`src/rtl/calc_pkg.sv`:
```
// ---------------------------------------------------------------------------
// calc_pkg
// Shared definitions for the calculator response engine: command and
// response codes, field widths and the request-queue entry layout.
// No ports (package).
// ---------------------------------------------------------------------------
package calc_pkg;

  localparam int DATA_W   = 32;
  localparam int IDX_W    = 4;
  localparam int TAG_W    = 2;
  localparam int CMD_W    = 4;
  localparam int RESP_W   = 2;
  localparam int SHAMT_W  = 5;
  localparam int NUM_REGS = 16;

  typedef enum logic [CMD_W-1:0] {
    NOP   = 4'd0,
    ADD   = 4'd1,
    SUB   = 4'd2,
    SHL   = 4'd5,
    SHR   = 4'd6,
    STORE = 4'd9,
    FETCH = 4'd10
  } cmd_e;

  typedef enum logic [RESP_W-1:0] {
    NONE = 2'd0,
    OK   = 2'd1,
    ERR  = 2'd2
  } resp_e;

  // The raw command code is kept (not cmd_e) so that undefined codes survive
  // the queue and can be answered with an error response.
  typedef struct packed {
    logic [CMD_W-1:0]  cmd;
    logic [IDX_W-1:0]  d1;
    logic [IDX_W-1:0]  d2;
    logic [IDX_W-1:0]  r1;
    logic [TAG_W-1:0]  tag;
    logic [DATA_W-1:0] data;
  } fifo_entry_t;

endpackage

```
`src/rtl/calc_req_fifo.sv`:
```
// ---------------------------------------------------------------------------
// calc_req_fifo
// In-order request queue holding fifo_entry_t records.
// Ports:
//   clk_i    - rising-edge clock
//   rst_ni   - asynchronous active-low reset, empties the queue
//   push_i   - write wdata_i at the tail (ignored when full)
//   wdata_i  - entry to enqueue
//   pop_i    - remove the head (ignored when empty)
//   rdata_o  - current head entry
//   count_o  - number of stored entries
//   full_o   - count_o == DEPTH
//   empty_o  - count_o == 0
// ---------------------------------------------------------------------------
module calc_req_fifo
  import calc_pkg::*;
#(
  parameter int DEPTH = 4,
  localparam int CW = $clog2(DEPTH + 1)
) (
  input  logic          clk_i,
  input  logic          rst_ni,
  input  logic          push_i,
  input  fifo_entry_t   wdata_i,
  input  logic          pop_i,
  output fifo_entry_t   rdata_o,
  output logic [CW-1:0] count_o,
  output logic          full_o,
  output logic          empty_o
);

  localparam int PW = (DEPTH > 1) ? $clog2(DEPTH) : 1;
  localparam logic [PW-1:0] LAST_PTR = PW'(DEPTH - 1);

  fifo_entry_t   mem_q [DEPTH];
  logic [PW-1:0] wr_ptr_q, rd_ptr_q;
  logic [CW-1:0] count_q;
  logic          do_push, do_pop;

  assign full_o  = (count_q == CW'(DEPTH));
  assign empty_o = (count_q == '0);
  assign count_o = count_q;
  assign rdata_o = mem_q[rd_ptr_q];

  assign do_push = push_i && !full_o;
  assign do_pop  = pop_i && !empty_o;

  // Pointers wrap explicitly so non-power-of-two depths work.
  always_ff @(posedge clk_i or negedge rst_ni) begin
    if (!rst_ni) begin
      wr_ptr_q <= '0;
      rd_ptr_q <= '0;
      count_q  <= '0;
    end else begin
      if (do_push) begin
        wr_ptr_q <= (wr_ptr_q == LAST_PTR) ? '0 : wr_ptr_q + 1'b1;
      end
      if (do_pop) begin
        rd_ptr_q <= (rd_ptr_q == LAST_PTR) ? '0 : rd_ptr_q + 1'b1;
      end
      case ({do_push, do_pop})
        2'b10:   count_q <= count_q + 1'b1;
        2'b01:   count_q <= count_q - 1'b1;
        default: count_q <= count_q;
      endcase
    end
  end

  // Storage needs no reset: entries are only read once counted as valid.
  always_ff @(posedge clk_i) begin
    if (do_push) begin
      mem_q[wr_ptr_q] <= wdata_i;
    end
  end

endmodule

```
`src/rtl/calc_resp_engine.sv`:
```
// ---------------------------------------------------------------------------
// calc_resp_engine
// Accepts calculator requests into an in-order queue and executes one queued
// request per clock against a 16 x 32-bit register file, returning a
// one-cycle response (code, tag, data) for every accepted request.
// Ports:
//   c_clk     - rising-edge clock
//   reset_n   - asynchronous active-low reset
//   req_cmd   - command code, 0 = no request
//   req_d1/d2 - source register indices
//   req_r1    - destination register index
//   req_tag   - request tag, echoed on the response
//   req_data  - store operand
//   req_ready - a nonzero req_cmd is accepted at the next edge when 1
//   out_resp  - 0 none, 1 success, 2 error
//   out_tag   - tag of the response
//   out_data  - fetch result (0 for every other response)
// ---------------------------------------------------------------------------
module calc_resp_engine
  import calc_pkg::*;
#(
  parameter int FIFO_DEPTH = 4
) (
  input  logic              c_clk,
  input  logic              reset_n,
  input  logic [CMD_W-1:0]  req_cmd,
  input  logic [IDX_W-1:0]  req_d1,
  input  logic [IDX_W-1:0]  req_d2,
  input  logic [IDX_W-1:0]  req_r1,
  input  logic [TAG_W-1:0]  req_tag,
  input  logic [DATA_W-1:0] req_data,
  output logic              req_ready,
  output logic [RESP_W-1:0] out_resp,
  output logic [TAG_W-1:0]  out_tag,
  output logic [DATA_W-1:0] out_data
);

  localparam int CW = $clog2(FIFO_DEPTH + 1);
  localparam logic [CW:0] DEPTH_C = (CW + 1)'(FIFO_DEPTH);

  fifo_entry_t       push_entry, head;
  logic [CW-1:0]     fifo_count;
  logic              fifo_full, fifo_empty;
  logic              push, pop;
  logic [CW:0]       count_nxt;

  logic              req_ready_q, req_ready_d;
  resp_e             resp_q, resp_d;
  logic [TAG_W-1:0]  tag_q, tag_d;
  logic [DATA_W-1:0] data_q, data_d;

  logic [DATA_W-1:0] regs_q [NUM_REGS];
  logic [DATA_W-1:0] op_a, op_b, wr_val;
  logic [DATA_W:0]   sum;
  logic              wr_en;

  assign push_entry = '{cmd: req_cmd, d1: req_d1, d2: req_d2, r1: req_r1,
                        tag: req_tag, data: req_data};

  assign push = (req_cmd != '0) && req_ready_q && !fifo_full;
  assign pop  = !fifo_empty;

  calc_req_fifo #(.DEPTH(FIFO_DEPTH)) u_fifo (
    .clk_i   (c_clk),
    .rst_ni  (reset_n),
    .push_i  (push),
    .wdata_i (push_entry),
    .pop_i   (pop),
    .rdata_o (head),
    .count_o (fifo_count),
    .full_o  (fifo_full),
    .empty_o (fifo_empty)
  );

  // Ready is registered from the post-edge occupancy so it is glitch-free
  // and stays low throughout reset.
  assign count_nxt   = {1'b0, fifo_count} + {{CW{1'b0}}, push} - {{CW{1'b0}}, pop};
  assign req_ready_d = (count_nxt < DEPTH_C);

  assign op_a = regs_q[head.d1];
  assign op_b = regs_q[head.d2];
  assign sum  = {1'b0, op_a} + {1'b0, op_b};

  // Execute the queue head: response code, echoed tag, fetch data and the
  // optional register write. Error cases never write the destination.
  always_comb begin
    resp_d = NONE;
    tag_d  = '0;
    data_d = '0;
    wr_en  = 1'b0;
    wr_val = '0;
    if (pop) begin
      tag_d = head.tag;
      case (head.cmd)
        ADD: begin
          if (sum[DATA_W]) begin
            resp_d = ERR;
          end else begin
            resp_d = OK;
            wr_en  = 1'b1;
            wr_val = sum[DATA_W-1:0];
          end
        end
        SUB: begin
          if (op_b > op_a) begin
            resp_d = ERR;
          end else begin
            resp_d = OK;
            wr_en  = 1'b1;
            wr_val = op_a - op_b;
          end
        end
        SHL: begin
          resp_d = OK;
          wr_en  = 1'b1;
          wr_val = op_a << op_b[SHAMT_W-1:0];
        end
        SHR: begin
          resp_d = OK;
          wr_en  = 1'b1;
          wr_val = op_a >> op_b[SHAMT_W-1:0];
        end
        STORE: begin
          resp_d = OK;
          wr_en  = 1'b1;
          wr_val = head.data;
        end
        FETCH: begin
          resp_d = OK;
          data_d = op_a;
        end
        default: resp_d = ERR;
      endcase
    end
  end

  // The write lands at the executing edge, so the next popped request
  // already sees it through op_a/op_b.
  always_ff @(posedge c_clk or negedge reset_n) begin
    if (!reset_n) begin
      req_ready_q <= 1'b0;
      resp_q      <= NONE;
      tag_q       <= '0;
      data_q      <= '0;
      for (int i = 0; i < NUM_REGS; i++) begin
        regs_q[i] <= '0;
      end
    end else begin
      req_ready_q <= req_ready_d;
      resp_q      <= resp_d;
      tag_q       <= tag_d;
      data_q      <= data_d;
      if (wr_en) begin
        regs_q[head.r1] <= wr_val;
      end
    end
  end

  assign req_ready = req_ready_q;
  assign out_resp  = resp_q;
  assign out_tag   = tag_q;
  assign out_data  = data_q;

endmodule

```
`config.mk`:
```
export PLATFORM = ihp-sg13g2
export DESIGN_NAME = calc_resp_engine
export DESIGN_NICKNAME = d
export VERILOG_FILES = /design/src/rtl/calc_pkg.sv /design/src/rtl/calc_req_fifo.sv /design/src/rtl/calc_resp_engine.sv
export SDC_FILE = /design/constraint.sdc
export NUM_CORES = 2
export LEC_CHECK = 0
export BUFFER_PORTS_ARGS = -buffer_cell sg13g2_buf_2
export CORE_MARGIN = 25
export CORE_UTILIZATION = 58
export DETAILED_ROUTE_END_ITERATION = 8
export HOLD_SLACK_MARGIN = 0.15
export PLACE_DENSITY = 0.78
export SYNTH_ARGS = -nofsm -noshare
export SYNTH_HDL_FRONTEND = slang
export SYNTH_SLANG_ARGS = --single-unit
export TNS_END_PERCENT = 20
```
`constraint.sdc`:
```
create_clock -name c_clk -period 8.6 [get_ports c_clk]
set_input_delay 1.29 -clock c_clk [delete_from_list [all_inputs] [get_ports c_clk]]
set_output_delay 1.29 -clock c_clk [all_outputs]
set_load 0.01 [all_outputs]
```
==> impl_metrics.prom <==
# TYPE chip_impl_metric gauge
chip_impl_metric{name="globalRouteOverflowTotal",unit=""} 0
chip_impl_metric{name="antenna_violating_nets_post_route",unit=""} 0
chip_impl_metric{name="metal3_length",unit="um"} 83500
chip_impl_info{name="violated_checks",value="fanout limit"} 1
chip_impl_metric{name="dp.final_hpwl",unit="um"} 141000
chip_impl_metric{name="grt_pass1_wl",unit="um"} 271000
chip_impl_metric{name="worst_skew_pair.late_latency",unit="ns"} 0.37
chip_impl_metric{name="ys_types",unit=""} 40
chip_impl_info{name="worstReg2RegEnd",value="regs_q[93]$_DFFE_PN0P_"} 1
chip_impl_metric{name="worst-slew-pin-transition",unit="ns"} 0.701
chip_impl_metric{name="ys_seq_elements",unit=""} 756
chip_impl_metric{name="total_number_of_vias",unit=""} 33700
chip_impl_metric{name="syn_area_per_cell",unit="sq um"} 21.9
chip_impl_metric{name="htree_num_levels",unit=""} 4
chip_impl_info{name="synth_ff_type",value="sg13g2_dfrbpq_1"} 1
chip_impl_metric{name="detailed_place.area",unit="sq mm"} 0.0862
chip_impl_metric{name="rows",unit=""} 102
chip_impl_metric{name="die-height",unit="um"} 437
chip_impl_info{name="yosys.cell_count.top_type",value="sg13g2_dfrbpq_1"} 1
chip_impl_metric{name="detail_route.drc_violations",unit=""} 0
chip_impl_metric{name="floorplan.tapcells",unit=""} 0
chip_impl_info{name="setup_cp_type",value="flop to flop"} 1
chip_impl_metric{name="wl",unit="um"} 183000
chip_impl_metric{name="final_min_period_over_clock_period",unit="%"} 74.0
chip_impl_metric{name="metal4WireLength",unit="um"} 9950
chip_impl_metric{name="gr_metal3_demand_resource",unit="%"} 20.0
chip_impl_metric{name="yosysWarningCount",unit=""} 1
chip_impl_metric{name="critical_path.max_fanout",unit=""} 8
chip_impl_metric{name="timing.final.max_slew_violations",unit=""} 0
chip_impl_metric{name="fp.dieArea",unit="sq mm"} 0.191
chip_impl_info{name="clockRootBuffer",value="sg13g2_buf_16"} 1
chip_impl_metric{name="max_slew_margin",unit="%"} 72.1
chip_impl_metric{name="worst-r2r-cell-count",unit=""} 25
chip_impl_metric{name="gr_metal2_demand_resource",unit="%"} 28.5
chip_impl_metric{name="final_design_area_no_fill",unit="sq mm"} 0.0914
chip_impl_metric{name="cts_repair_resize_count",unit=""} 0
chip_impl_metric{name="min_path_cells",unit=""} 2
chip_impl_metric{name="num_io_pins",unit=""} 89
chip_impl_metric{name="syn_area",unit="sq mm"} 0.0870
chip_impl_metric{name="cts_num_sinks",unit=""} 756
chip_impl_metric{name="layout.nets",unit=""} 4496
chip_impl_metric{name="cp.arrival",unit="ns"} 6.60
chip_impl_metric{name="cts.hold.buffers_added",unit=""} 0
chip_impl_metric{name="first_global_vias",unit=""} 34500
chip_impl_metric{name="post_route_clock_skew",unit="ns"} 0.0294
chip_impl_metric{name="clkTransAtPathRegs",unit="ns"} 0.02
chip_impl_info{name="worstSetupEndpointType",value="flop"} 1
chip_impl_info{name="cts_tree",value="built"} 1
chip_impl_metric{name="post-route-util",unit="%"} 61.3
chip_impl_metric{name="first_iter_violations",unit=""} 2609
chip_impl_info{name="grt_most_used_layer",value="Metal2"} 1
chip_impl_metric{name="routabilityCongestion",unit=""} 0.564
chip_impl_metric{name="drive_gt1_share",unit="%"} 5.47
chip_impl_metric{name="route.detailed.vias_per_inst",unit=""} 7.59
chip_impl_metric{name="clock_tree.buffer_depth",unit=""} 3
chip_impl_metric{name="number_of_max_fanout_violations_in_the_final_report",unit=""} 1
chip_impl_metric{name="detail_route.wl_per_cell",unit="um"} 41.2
chip_impl_metric{name="synth_sequential_area_ratio",unit="%"} 42.6
chip_impl_info{name="crit_start",value="u_fifo.rd_ptr_q[0]$_DFFE_PN0N_"} 1
chip_impl_metric{name="grt_start_max_net_pins",unit=""} 17
chip_impl_metric{name="cp.required",unit="ns"} 8.83
chip_impl_metric{name="setup_violations_final",unit=""} 0
chip_impl_metric{name="cts_inserted_buffers",unit=""} 112
chip_impl_info{name="synth.area.top_cells",value="sg13g2_dfrbpq_1 43%, sg13g2_mux4_1 18%, sg13g2_mux2_1 15%"} 1
chip_impl_metric{name="timing.reg2reg.setup_slack",unit="ns"} 2.23
chip_impl_metric{name="initial_antenna_violation_count",unit=""} 0
chip_impl_info{name="outcome",value="complete, but fails checks"} 1
chip_impl_metric{name="post_cts.repair.setup_buffers",unit=""} 0
chip_impl_info{name="start_kind",value="flop"} 1
chip_impl_metric{name="max_freq",unit="MHz"} 157
chip_impl_info{name="synth.top_cells.by_count",value="756 x sg13g2_dfrbpq_1, 722 x sg13g2_mux2_1, 416 x sg13g2_mux4_1"} 1
chip_impl_metric{name="setup_tns",unit="ns"} 0
chip_impl_metric{name="flow.area_growth_from_synthesis",unit="%"} 5.03
chip_impl_metric{name="drtPass1Iterations",unit=""} 5
chip_impl_metric{name="maxCapViolCount",unit=""} 0
chip_impl_info{name="min_from",value="regs_q[8]$_DFFE_PN0P_"} 1
chip_impl_metric{name="post-route-min-period",unit="ns"} 6.37
chip_impl_info{name="synth_top_cell_by_area",value="sg13g2_dfrbpq_1"} 1
chip_impl_metric{name="die_w",unit="um"} 437
chip_impl_metric{name="io_buffer_count",unit=""} 88
chip_impl_metric{name="postSynthCellCount",unit=""} 3979
chip_impl_metric{name="start_util",unit="%"} 58.3
chip_impl_metric{name="metal4_usage",unit="%"} 0.843
chip_impl_info{name="hold_path_class",value="flop to flop"} 1
chip_impl_metric{name="grt_util_all_layers",unit="%"} 12.1
chip_impl_metric{name="netlist.area_leader.share",unit="%"} 42.6
chip_impl_info{name="holdPathEnd",value="regs_q[8]$_DFFE_PN0P_"} 1
chip_impl_info{name="critical_path.reg2reg.startpoint",value="u_fifo.rd_ptr_q[0]$_DFFE_PN0N_"} 1
chip_impl_metric{name="core-area",unit="sq mm"} 0.149
chip_impl_metric{name="wirelength_metal2",unit="um"} 88900
chip_impl_metric{name="hold_viol_final",unit=""} 0
chip_impl_info{name="grt_setup_unrepaired",value="false"} 1
==> cells by family (layout without fill, tap and decap cells) <==
| kind of cell | count (synthesis) | count (layout) | share of synthesized area (%) |
|---|---|---|---|
| AO/OA/AOI/OAI | 494 | 494 | 5.87 |
| XOR/XNOR | 62 | 62 | 1.03 |
| AND/OR/NAND/NOR | 786 | 786 | 7.61 |
| buffers and inverters | 742 | 1009 | 9.65 |
| multiplexers | 1138 | 1138 | 33.3 |
| other | 1 | 201 | 0.00834 |
| flip-flops | 756 | 756 | 42.6 |
==> flip-flops by register name (all words and copies together) (netlist names) <==
name,count
regs_q,512
req_ready,1
out_data,32
u_fifo.count_o,3
out_resp,2
out_tag,2
u_fifo.mem_q,200
u_fifo.rd_ptr_q,2
u_fifo.wr_ptr_q,2
==> area by class of cell <==
cell class	count	area, sq um
tie	200	1450
clock inverter	1	5.44
antenna	1	5.44
fill	6908	57800
multi-input combinational	2480	41600
clock buffer	114	5150
sequential	756	37000
inverter	280	1540
timing repair buffer	614	4640
==> metrics by stage <==
step	hold slack [ns]	setup WS [ns]	std cells
6_report	0.298	2.23	4446
5_1_grt	0.312	1.91	4445
4_1_cts	0.303	2.39	4445
3_5_place_dp	0.296	2.42	4330
3_3_place_gp	0.288	2.55	4330
2_1_floorplan	0.272	5.21	4178
==> worst max-delay path: stages, from the launching register on <==
cell	delay, ns
sg13g2_dfrbpq_1	0.18
sg13g2_buf_1	0.30
sg13g2_mux4_1	0.41
sg13g2_buf_4	0.22
sg13g2_buf_1	0.31
sg13g2_buf_2	0.28
sg13g2_buf_1	0.33
sg13g2_buf_1	0.35
sg13g2_mux4_1	0.31
sg13g2_mux4_1	0.32
sg13g2_nor2b_1	0.12
sg13g2_inv_1	0.07
sg13g2_nand2_1	0.12
sg13g2_nor3_2	0.16
sg13g2_and2_1	0.14
sg13g2_a21o_1	0.16
sg13g2_a221oi_1	0.19
sg13g2_nor4_2	0.22
sg13g2_a21o_1	0.22
sg13g2_a21oi_2	0.16
sg13g2_buf_1	0.20
sg13g2_buf_1	0.22
sg13g2_a21oi_2	0.32
sg13g2_buf_1	0.39
sg13g2_buf_1	0.29
sg13g2_mux2_1	0.21
==> routing by layer <==
metal   share of wire, %  vias up
Metal1                 -    16100
Metal3                46     1353
Metal4               5.4       55
Metal2                49    16200
Metal5              0.45        -
==> placed cells by master (no fill, tap or decap), types with 38 or more instances in the layout <==
cell and n:
sg13g2_nor2b_1 38, sg13g2_a22oi_1 41, sg13g2_nor2_1 210, sg13g2_tiehi 200
sg13g2_inv_1 280, sg13g2_nand2_1 217, sg13g2_a221oi_1 61, sg13g2_nand3_1 66
sg13g2_and2_1 74, sg13g2_buf_16 113, sg13g2_o21ai_1 142, sg13g2_mux4_1 416
sg13g2_buf_2 96, sg13g2_xnor2_1 42, sg13g2_a21oi_1 200, sg13g2_nor3_1 39
sg13g2_buf_1 517, sg13g2_nand2b_1 56, sg13g2_mux2_1 722, sg13g2_dfrbpq_1 756
==> worst max-delay path by stage <==
stage,endpoint,slack (ns),cells after the start
after floorplan,regs_q[9]$_DFFE_PN0P_,5.21,28
after global placement,regs_q[77]$_DFFE_PN0P_,2.55,25
after detailed placement,regs_q[77]$_DFFE_PN0P_,2.42,25
after CTS,regs_q[76]$_DFFE_PN0P_,2.39,25
after global routing,regs_q[22]$_DFFE_PN0P_,1.91,24
final,regs_q[93]$_DFFE_PN0P_,2.23,25
Power is left out: the tool's default activity adds up to more than one toggle a clock period on the data nets, which glitch-free logic cannot reach.
